===== src/rtl/mem_arbiter.sv =====
// Round-robin arbiter sharing one single-port data memory between the core (A) and the
// loader/DMA engine (B), with a bounded lock window for atomic read-modify-write.
module mem_arbiter #(
   parameter int AW       = 8,
   parameter int DW       = 8,
   parameter int LOCK_MAX = 16
) (
   input  logic          clk,
   input  logic          Reset,
   input  logic          a_req,
   input  logic          a_we,
   input  logic          a_lock,
   input  logic [AW-1:0] a_addr,
   input  logic [DW-1:0] a_wdata,
   output logic          a_gnt,
   output logic          a_rvalid,
   output logic [DW-1:0] a_rdata,
   input  logic          b_req,
   input  logic          b_we,
   input  logic          b_lock,
   input  logic [AW-1:0] b_addr,
   input  logic [DW-1:0] b_wdata,
   output logic          b_gnt,
   output logic          b_rvalid,
   output logic [DW-1:0] b_rdata,
   output logic          ReadMem,
   output logic          WriteMem,
   output logic [AW-1:0] DataAddress,
   output logic [DW-1:0] DataIn,
   input  logic [DW-1:0] DataOut
);
   localparam int CW = $clog2(LOCK_MAX + 1);
   localparam logic [CW-1:0] LCNT_LAST = CW'(LOCK_MAX - 1);

   typedef enum logic [1:0] {IDLE, OWN_A, OWN_B} state_t;

   state_t        state_q, state_d;
   logic          last_b_q, last_b_d;   // 1 = B won most recently, so A wins the next tie
   logic [CW-1:0] lcnt_q, lcnt_d;
   logic [CW-1:0] lcnt_inc;
   logic          a_rvalid_q, a_rvalid_d;
   logic          b_rvalid_q, b_rvalid_d;
   logic [DW-1:0] a_rdata_q, a_rdata_d;
   logic [DW-1:0] b_rdata_q, b_rdata_d;

   always_comb begin
      a_gnt = 1'b0;
      b_gnt = 1'b0;
      if (!Reset) begin
         case (state_q)
            OWN_A:   a_gnt = a_req;
            OWN_B:   b_gnt = b_req;
            default: begin
               if (a_req && (!b_req || last_b_q)) a_gnt = 1'b1;
               else                               b_gnt = b_req;
            end
         endcase
      end
   end

   always_comb begin
      ReadMem     = 1'b0;
      WriteMem    = 1'b0;
      DataAddress = '0;
      DataIn      = '0;
      if (a_gnt) begin
         ReadMem     = ~a_we;
         WriteMem    = a_we;
         DataAddress = a_addr;
         DataIn      = a_wdata;
      end else if (b_gnt) begin
         ReadMem     = ~b_we;
         WriteMem    = b_we;
         DataAddress = b_addr;
         DataIn      = b_wdata;
      end
   end

   assign lcnt_inc = lcnt_q + CW'(1);

   always_comb begin
      state_d    = state_q;
      last_b_d   = last_b_q;
      lcnt_d     = lcnt_q;
      a_rvalid_d = a_gnt && !a_we;
      b_rvalid_d = b_gnt && !b_we;
      a_rdata_d  = a_rvalid_d ? DataOut : a_rdata_q;
      b_rdata_d  = b_rvalid_d ? DataOut : b_rdata_q;
      if (a_gnt)      last_b_d = 1'b0;
      else if (b_gnt) last_b_d = 1'b1;

      case (state_q)
         OWN_A: begin
            lcnt_d = lcnt_inc;
            // Release or timeout both leave A as the latest owner, so B wins the next tie
            if ((a_gnt && !a_lock) || lcnt_inc == LCNT_LAST) begin
               state_d  = IDLE;
               lcnt_d   = '0;
               last_b_d = 1'b0;
            end
         end
         OWN_B: begin
            lcnt_d = lcnt_inc;
            if ((b_gnt && !b_lock) || lcnt_inc == LCNT_LAST) begin
               state_d  = IDLE;
               lcnt_d   = '0;
               last_b_d = 1'b1;
            end
         end
         default: begin
            if (a_gnt && a_lock) begin
               state_d = OWN_A;
               lcnt_d  = '0;
            end else if (b_gnt && b_lock) begin
               state_d = OWN_B;
               lcnt_d  = '0;
            end
         end
      endcase
   end

   always_ff @(posedge clk) begin
      if (Reset) begin
         state_q    <= IDLE;
         last_b_q   <= 1'b1;
         lcnt_q     <= '0;
         a_rvalid_q <= 1'b0;
         b_rvalid_q <= 1'b0;
         a_rdata_q  <= '0;
         b_rdata_q  <= '0;
      end else begin
         state_q    <= state_d;
         last_b_q   <= last_b_d;
         lcnt_q     <= lcnt_d;
         a_rvalid_q <= a_rvalid_d;
         b_rvalid_q <= b_rvalid_d;
         a_rdata_q  <= a_rdata_d;
         b_rdata_q  <= b_rdata_d;
      end
   end

   assign a_rvalid = a_rvalid_q;
   assign b_rvalid = b_rvalid_q;
   assign a_rdata  = a_rdata_q;
   assign b_rdata  = b_rdata_q;
endmodule

===== config.mk =====
export PLATFORM = ihp-sg13g2
export DESIGN_NAME = mem_arbiter
export DESIGN_NICKNAME = d
export VERILOG_FILES = /design/src/rtl/mem_arbiter.sv
export SDC_FILE = /design/constraint.sdc
export NUM_CORES = 1
export LEC_CHECK = 0
export ABC_AREA = 1
export BUFFER_PORTS_ARGS = -buffer_cell sg13g2_buf_2
export CAP_MARGIN = 20
export CORE_MARGIN = 20
export CORE_UTILIZATION = 51
export CTS_CLUSTER_DIAMETER = 120
export CTS_CLUSTER_SIZE = 6
export DETAILED_ROUTE_END_ITERATION = 6
export GPL_ROUTABILITY_DRIVEN = 0
export PLACE_DENSITY_LB_ADDON = 0.25
export RECOVER_POWER = 50
export SETUP_SLACK_MARGIN = 0.4
export SLEW_MARGIN = 20
export SYNTH_ARGS = -nofsm -noshare
export SYNTH_HDL_FRONTEND = slang
export SYNTH_SLANG_ARGS = --single-unit

===== constraint.sdc =====
create_clock -name clk -period 1.8 [get_ports clk]
set_clock_uncertainty 0.15 [all_clocks]
set_input_delay 0.18 -clock clk [delete_from_list [all_inputs] [get_ports clk]]
set_output_delay 0.18 -clock clk [all_outputs]
set_load 0.02 [all_outputs]

==> results.cfg, run 1 <==
[pwr]
leakage_nw = 85.1
p_int_mw = 1.20
p_sw_share_pct = 27.3
vdd_drop_max_v = 0.00510
power_frac_comb_pct = 31.4
p_clk_share_pct = 14.0
seqPwrFrac_pct = 54.6
p_sw_mw = 0.452
power_density_nw_per_um2 = 415

[clock_network]
cts.sinks = 26
cts_tree = built
clockBufferDepth = 2
h-tree-depth = 2
cts-root-buf = buf_4
clk_latency_ns = 0.20
path_clk_slew_ns = 0.05
cts_buffers = 5

[layout]
antenna_cells = 0
final_common_cell = buf_2
area_growth_pct = 47.6
multi_input_area_um2 = 1130
layout_common_cells = buf_2, buf_1, nand2_1, o21ai_1, inv_1
final-seq-area_um2 = 1280
drive_above_1_share_pct = 28.7
final_util_pct = 80.8
nFillCells = 220
fin_nets = 390

[sta]
hold_viol_final = 0
drv_fanout = 0
setup-tns-final_ns = 0
timing.final.crit_share_pct = 87.2
setup_viol = 0
worstMarginPinSlew_ns = 0.209
maxSlewViolCount = 0
rsz0062_at_grt = yes
max-slew-margin-rel_pct = 91.7
max_freq_ghz = 0.637
min_period_ns = 1.57

[routing]
via_per_inst = 4.91
ant_nets = 0
via_count = 1678
wirelength_um = 7520
dr.pass1.iters = 4
drc = 0
dr.first_iter.drc_count = 80
routedWlPerCell_um = 22.0

[floorplan]
row_count = 18
ios = 86
die-height_um = 113
dieWidth_um = 113
fp.dieArea_um2 = 12700
tap_cells = 0
initial_core_util_pct = 54.7
core_um2 = 4930

[grt]
grt_pass1_vias = 1591
grt-ovfl-total = 0
antenna_found_initial = 0
grt_max_degree = 9
grt_use_total_pct = 7.66
grt_pass1_wl_um = 10500

[outcome]
status = finished, final reports clean

[worst_setup_path]
regToRegStartpoint = state_q[0]
worst_setup_path_start_kind = flop
crit_fanout = 5
path_class = flop to output pin
critical_path_required_ns = 1.47
endpoint_kind = output pin
arrival_ns = 1.24
setup.worst_path.start = state_q[0]

[synth]
ys_warn_count = 1
synthDistinctLibCells = 22
ys_seq_area_share_pct = 47.2
avgSynthCellArea_um2 = 13.4
ys_ff_latch = 26
syn_area_um2 = 2700
syn_inst = 202

[worst_hold_path]
worstHoldStart = Reset
hold_class = input pin to flop

[flow_run]
maxCapViolations = 0

[placed_design]
dp_hpwl_um = 5720
io_buffer_count = 85
## logic make-up (layout without fill, tap and decap cells)
family,count (synthesis),count (layout),share of synthesized area [%]
buffers and inverters,47,162,11.4
AO/OA/AOI/OAI,52,52,17.8
flip-flops,26,26,47.2
other,1,26,0.269
AND/OR/NAND/NOR,73,73,21.8
XOR/XNOR,3,3,1.61
## state kept, by name (all words and copies together) (netlist names)
| name | flops |
|---|---|
| b_rvalid | 1 |
| last_b_q | 1 |
| b_rdata | 8 |
| lcnt_q | 5 |
| state_q | 2 |
| a_rdata | 8 |
| a_rvalid | 1 |
## critical path: stages, from the launching register on
cell and delay [ns]:
dfrbpq_1 0.20, inv_4 0.04, nand2_2 0.03, nand3_1 0.14, a21oi_1 0.21, inv_4 0.08
buf_1 0.09, nor2_2 0.09, inv_4 0.04, nand2_2 0.04, buf_8 0.08
## synthesized netlist by cell type (all sizes together)
cell type | instances | area [um2]
inv | 40 | 236
dfrbpq | 26 | 1270
a21oi | 15 | 142
buf | 7 | 70.8
o21ai | 36 | 327
a21o | 1 | 12.7
and2 | 4 | 36.3
xnor2 | 3 | 43.5
nand3 | 17 | 154
nor2b | 1 | 9.07
nand2 | 44 | 327
nor2 | 5 | 43.5
tiehi | 1 | 7.26
nand2b | 1 | 9.07
nor3 | 1 | 9.07
## final cells by class
cell class                      count  share of cell area, %
Inverter                           40                   6.06
Multi-Input combinational cell    128                   28.3
Clock inverter                      2                  0.273
Tie cell                           26                   4.74
Sequential cell                    26                   32.0
Timing Repair Buffer              115                   26.8
Clock buffer                        5                   1.82
## stage by stage
step | hold WS [ns] | power (mW) | setup WS [ns] | area (um2) | cells
after floorplan | 0.0827 | 1.17 | 0.437 | 2880 | 227
after global placement | 0.133 | 1.33 | 0.316 | 3660 | 316
after detailed placement | 0.136 | 1.34 | 0.246 | 3660 | 316
after CTS | 0.00647 | 1.60 | 0.363 | 3850 | 330
after global routing | 0.00777 | 1.73 | 0.110 | 3980 | 342
final | 0.00446 | 1.65 | 0.230 | 3980 | 342
## per-layer routing
metal,GRT usage [%],up-vias,wire (um)
Metal3,12.2,39,3350
Metal5,0,-,0
Metal2,19.3,728,3990
Metal4,0,0,175
Metal1,-,911,-
## worst paths after layout
| kind | to | slack [ns] | depth (start not counted) |
|---|---|---|---|
| worst max-delay path | ReadMem | 0.23 | 10 |
| worst min-delay path | lcnt_q[3] | 0.004 | 2 |
| worst max register to register | a_rdata[2] | 0.25 | 12 |
| worst min register to register | a_rdata[0] | 0.15 | 2 |
## what timing repair did
item                                    in CTS  in global routing
pin swaps                                    3                  6
resized for setup                           13                 18
hold buffers                                 1                  0
setup buffers                                6                 12
endpoints found under the setup margin      20                 31
hold endpoints to repair                     1                  0
## power groups by stage
stage,sequential [mW],clock (mW),combinational (mW)
after floorplan,0.932,0,0.239
after global placement,0.911,0,0.418
after detailed placement,0.913,0,0.425
after CTS,0.903,0.238,0.455
after global routing,0.907,0.258,0.566
final,0.903,0.231,0.519
(Power assumes the default switching activity.)
==> inputs of run 2 (changes only) <==
--- a/config.mk
+++ b/config.mk
@@ -6,6 +6,7 @@
 export NUM_CORES = 1
 export LEC_CHECK = 0
 export ABC_AREA = 1
+export ABC_CLOCK_PERIOD_IN_PS = 1800
 export BUFFER_PORTS_ARGS = -buffer_cell sg13g2_buf_2
 export CAP_MARGIN = 20
 export CORE_MARGIN = 20
@@ -16,7 +17,7 @@
 export GPL_ROUTABILITY_DRIVEN = 0
 export PLACE_DENSITY_LB_ADDON = 0.25
 export RECOVER_POWER = 50
-export SETUP_SLACK_MARGIN = 0.4
+export SETUP_SLACK_MARGIN = 0.1
 export SLEW_MARGIN = 20
 export SYNTH_ARGS = -nofsm -noshare
 export SYNTH_HDL_FRONTEND = slang
==> run 2 against run 1 <==
Combinational power down 18%; sequential cell count unchanged; sequential share of layout area up 2.0 points; setup slack worse by 0.025 ns; first-iteration DRC count down 15%; core utilization down 4.9 points; sequential power about the same; critical path type unchanged.
==> results.cfg, run 2 (synthesis results as in run 1) <==
[layout]
fin_cells = 327
antenna_cells = 0
final-seq-area_um2 = 1270
final_common_cell = buf_2
nFillCells = 249
drive_above_1_share_pct = 24.5
layout_common_cells = buf_2, nand2_1, inv_1
final_util_pct = 75.9
fin_nets = 375
area_growth_pct = 38.7
multi_input_area_um2 = 1100

[sta]
worstMarginPinSlew_ns = 0.183
rsz0062_at_grt = no
timing.final.crit_share_pct = 88.6
min_period_ns = 1.59
drv_fanout = 0
hold_viol_final = 0
setup_viol = 0
setup-tns-final_ns = 0
maxSlewViolCount = 0
max-slew-margin-rel_pct = 92.7
max_freq_ghz = 0.627

[routing]
ant_nets = 0
drc = 0
dr.first_iter.drc_count = 68
routed-wl-metal4_um = 52
routedWlPerCell_um = 20.5
wirelength_um = 6690
via_count = 1543
wl_metal3_um = 3190
dr.pass1.iters = 3
via_per_inst = 4.72
metal2Wirelength_um = 3450

[pwr]
seqPwrFrac_pct = 58.0
p_int_mw = 1.14
vdd_drop_max_v = 0.00470
p_clk_share_pct = 14.8
p_sw_mw = 0.411
power_frac_comb_pct = 27.2
leakage_nw = 91.6
power_density_nw_per_um2 = 414
p_sw_share_pct = 26.5

[placed_design]
io_buffer_count = 85
dp.cells = 316
dp_hpwl_um = 5720

[worst_setup_path]
cpPeakStageDelay_ns = 0.20
worstPathCellList = inv_4 -> nand2_1 -> nand3_1 -> a21oi_2 -> inv_4 -> buf_2 -> o21ai_1 -> buf_2
endpoint_kind = output pin
worst_setup_path_start_kind = flop
crit_fanout = 8
reg2reg_slack_ns = 0.31
arrival_ns = 1.26
path_class = flop to output pin
cp_slowest_cell = dfrbpq_1
critical_path_required_ns = 1.47

[floorplan]
ios = 86
tap_cells = 0
die-height_um = 113
core_um2 = 4930
dieWidth_um = 113
initial_core_util_pct = 54.7
row_count = 18
fp.dieArea_um2 = 12700

[clock_network]
cts.sinks = 26
h-tree-depth = 2
cts-root-buf = buf_4
cts_tree = built
cts_buffers = 5
clk_latency_ns = 0.19
path_clk_slew_ns = 0.05
clockBufferDepth = 2

[grt]
grt_use_total_pct = 7.41
grt-ovfl-total = 0
grt_pass1_vias = 1563
antenna_found_initial = 0
grt_max_degree = 9
grt_pass1_wl_um = 10200

[worst_hold_path]
hold_class = input pin to flop

[outcome]
status = finished, final reports clean

[flow_run]
maxCapViolations = 0
run 2: metrics by stage:
stage	power (mW)	hold slack (ns)	instance area [um2]	worst slack [ns]
2_1_floorplan	1.17	0.0827	2880	0.437
3_3_place_gp	1.33	0.133	3660	0.316
3_5_place_dp	1.34	0.136	3660	0.246
4_1_cts	1.57	0.00648	3760	0.169
5_1_grt	1.63	0.00662	3740	0.0525
6_report	1.55	0.00953	3740	0.206
run 2: final timing paths:
check	start	end	cells after the start
worst max-delay path	state_q[0]	DataIn[7]	8
worst min-delay path	Reset	lcnt_q[3]	2
worst max register to register	state_q[1]	b_rdata[1]	8
worst min register to register	a_rdata[3]	a_rdata[3]	2
run 2: final cells by class:
| cell class | count | area share (%) |
|---|---|---|
| clock buffers | 5 | 1.94 |
| multi-input cells | 128 | 29.5 |
| inverters | 40 | 6.25 |
| tie cells | 26 | 5.04 |
| clock inverters | 2 | 0.291 |
| repair buffers | 100 | 23.0 |
| flip-flops and latches | 26 | 34.0 |
run 2: timing repair:
item,CTS,global route
resized for setup,0,2
endpoints found under the hold margin,1,0
setup buffers,0,3
setup endpoints to repair,0,14
hold buffers,1,0
run 2: power by group through the flow:
stage	Sequential [mW]	Combinational, mW	Clock, mW
after floorplan	0.932	0.239	0
after global placement	0.911	0.418	0
after detailed placement	0.913	0.425	0
after CTS	0.901	0.427	0.238
after global routing	0.904	0.470	0.258
final	0.900	0.423	0.229
run 2: per-layer routing:
layer / GRT usage, % / share of wire (%)
Metal5: 0 / 0
Metal4: 0 / 0.78
Metal3: 12.1 / 48
Metal2: 18.3 / 52
run 2: critical path, delay by kind of cell, from the launching register on:
kind	cells	cell delay (ns)
simple gates	2	0.24
compound gates	2	0.27
buf+inv	4	0.34
flops	1	0.20
==> inputs of run 3 (changes only) <==
--- a/config.mk
+++ b/config.mk
@@ -15,6 +15,8 @@
 export CTS_CLUSTER_SIZE = 6
 export DETAILED_ROUTE_END_ITERATION = 6
 export GPL_ROUTABILITY_DRIVEN = 0
+export GPL_TIMING_DRIVEN = 0
+export HOLD_SLACK_MARGIN = 0.02
 export PLACE_DENSITY_LB_ADDON = 0.25
 export RECOVER_POWER = 50
 export SETUP_SLACK_MARGIN = 0.1
==> run 3 against run 2 <==
Sequential power hardly changed; maximum frequency is 2.9% lower; final cell count is 3.7% higher; global-route usage is 0.40 points higher; highest routed layer unchanged; setup slack worse by 0.048 ns; non-clock buffer count is 12 higher; first-iteration DRC count is 19% higher; core utilization is 5.6 points higher; die area stayed put; register-to-register slack worse by 0.08 ns; largest cell class unchanged.
==> results.cfg, run 3 (synthesis results as in run 1) <==
[pwr]
p_total_mw = 1.62
vdd_drop_max_v = 0.00723
power_density_nw_per_um2 = 403
leakage_nw = 84.3

[floorplan]
core_um2 = 4930
initial_core_util_pct = 54.7
row_count = 18
dieWidth_um = 113
fp.dieArea_um2 = 12700
die-height_um = 113
ios = 86
tap_cells = 0

[routing]
via_count = 1612
wl_metal3_um = 3270
metal2Wirelength_um = 3790
via_per_inst = 4.76
ant_nets = 0
wirelength_um = 7150
dr.first_iter.drc_count = 81
dr.pass1.iters = 4
drc = 0
routed-wl-metal4_um = 95
routedWlPerCell_um = 21.1

[clock_network]
cts.sinks = 26
h-tree-depth = 2
clk_latency_ns = 0.20
clockBufferDepth = 2
cts_tree = built
cts-root-buf = buf_4
cts_buffers = 5
path_clk_slew_ns = 0.05

[placed_design]
dp.cells = 320
place_ws_ns = 0.0871
io_buffer_count = 85
placed_area_um2 = 3710
dp_hpwl_um = 5850

[flow_run]
maxCapViolations = 0

[grt]
antenna_found_initial = 0
grt_max_degree = 9
grt_use_total_pct = 7.80
grt-ovfl-total = 0
grt_pass1_vias = 1581
grt_pass1_wl_um = 10700

[layout]
layout_common_cells = buf_2, nand2_1, inv_1
fin_cells = 339
antenna_cells = 0
final_common_cell = buf_2
area_growth_pct = 48.9
design_area_um2 = 4020
drive_above_1_share_pct = 27.7
final_util_pct = 81.5
fin_nets = 387

[worst_setup_path]
critical_path_required_ns = 1.47
regToRegStartpoint = state_q[0]
crit_fanout = 8
path_class = flop to output pin
endpoint_kind = output pin
worst_setup_path_start_kind = flop
setup.worst_path.start = state_q[0]
arrival_ns = 1.31
timing.rr.end = b_rdata[6]
crit_path_end = DataIn[1]
reg2regPathDepth = 12
reg2reg_slack_ns = 0.23

[sta]
min_period_ns = 1.64
max_freq_ghz = 0.609
whs_ns = 0.0235
setup_viol = 0
setup-tns-final_ns = 0
hold_viol_final = 0
max-slew-margin-rel_pct = 92.5
drv_fanout = 0
maxSlewViolCount = 0
worstMarginPinSlew_ns = 0.189
rsz0062_at_grt = no
worst_slack_ns = 0.158
timing.final.crit_share_pct = 91.2

[outcome]
status = finished, final reports clean

[worst_hold_path]
hold_class = input pin to flop
==> run 3: worst min path at each step <==
stage | start | end | depth (start not counted)
2_1_floorplan | Reset | lcnt_q[0] | 1
3_3_place_gp | a_rdata[2] | a_rdata[2] | 2
3_5_place_dp | a_rdata[4] | a_rdata[4] | 2
4_1_cts | DataOut[7] | b_rdata[7] | 3
5_1_grt | DataOut[7] | a_rdata[7] | 3
6_report | DataOut[4] | a_rdata[4] | 3
==> run 3: final cells by class <==
class | count | area, um2
Buffer | 7 | 103
Inverter | 40 | 236
Timing Repair Buffer | 105 | 1020
Sequential cell | 26 | 1280
Fill cell | 221 | 911
Clock buffer | 5 | 72.6
Tie cell | 26 | 189
Multi-Input combinational cell | 128 | 1110
Clock inverter | 2 | 10.9
==> run 3: critical path: stages, from the launching register on <==
cell and delay, ns:
dfrbpq_2 0.20, inv_4 0.03, nand2_2 0.04, nand3_1 0.13, a21oi_1 0.18, inv_4 0.06, buf_8 0.09, buf_8 0.08
buf_8 0.08, o21ai_1 0.10, buf_2 0.13
==> run 3: routing by layer <==
layer / vias up / share of wire (%) / GRT usage (%)
Metal1: 909 / - / -
Metal2: 681 / 53 / 20.2
Metal3: 22 / 46 / 12.0
Metal4: 0 / 1.3 / 0
Metal5: - / 0 / 0
==> run 3: timing repair <==
item	CTS	global route
hold endpoints to repair	7	0
gates resized for setup	8	14
hold buffers	7	0
gates cloned	0	0
setup endpoints to repair	10	12
setup buffers	2	3
pin swaps	2	4
==> run 3: power by group <==
| group | internal (mW) | total, mW | switching [mW] |
|---|---|---|---|
| sequential | 0.877 | 0.903 | 0.0262 |
| combinational | 0.207 | 0.485 | 0.278 |
| clock | 0.106 | 0.232 | 0.126 |
| total | 1.19 | 1.62 | 0.431 |
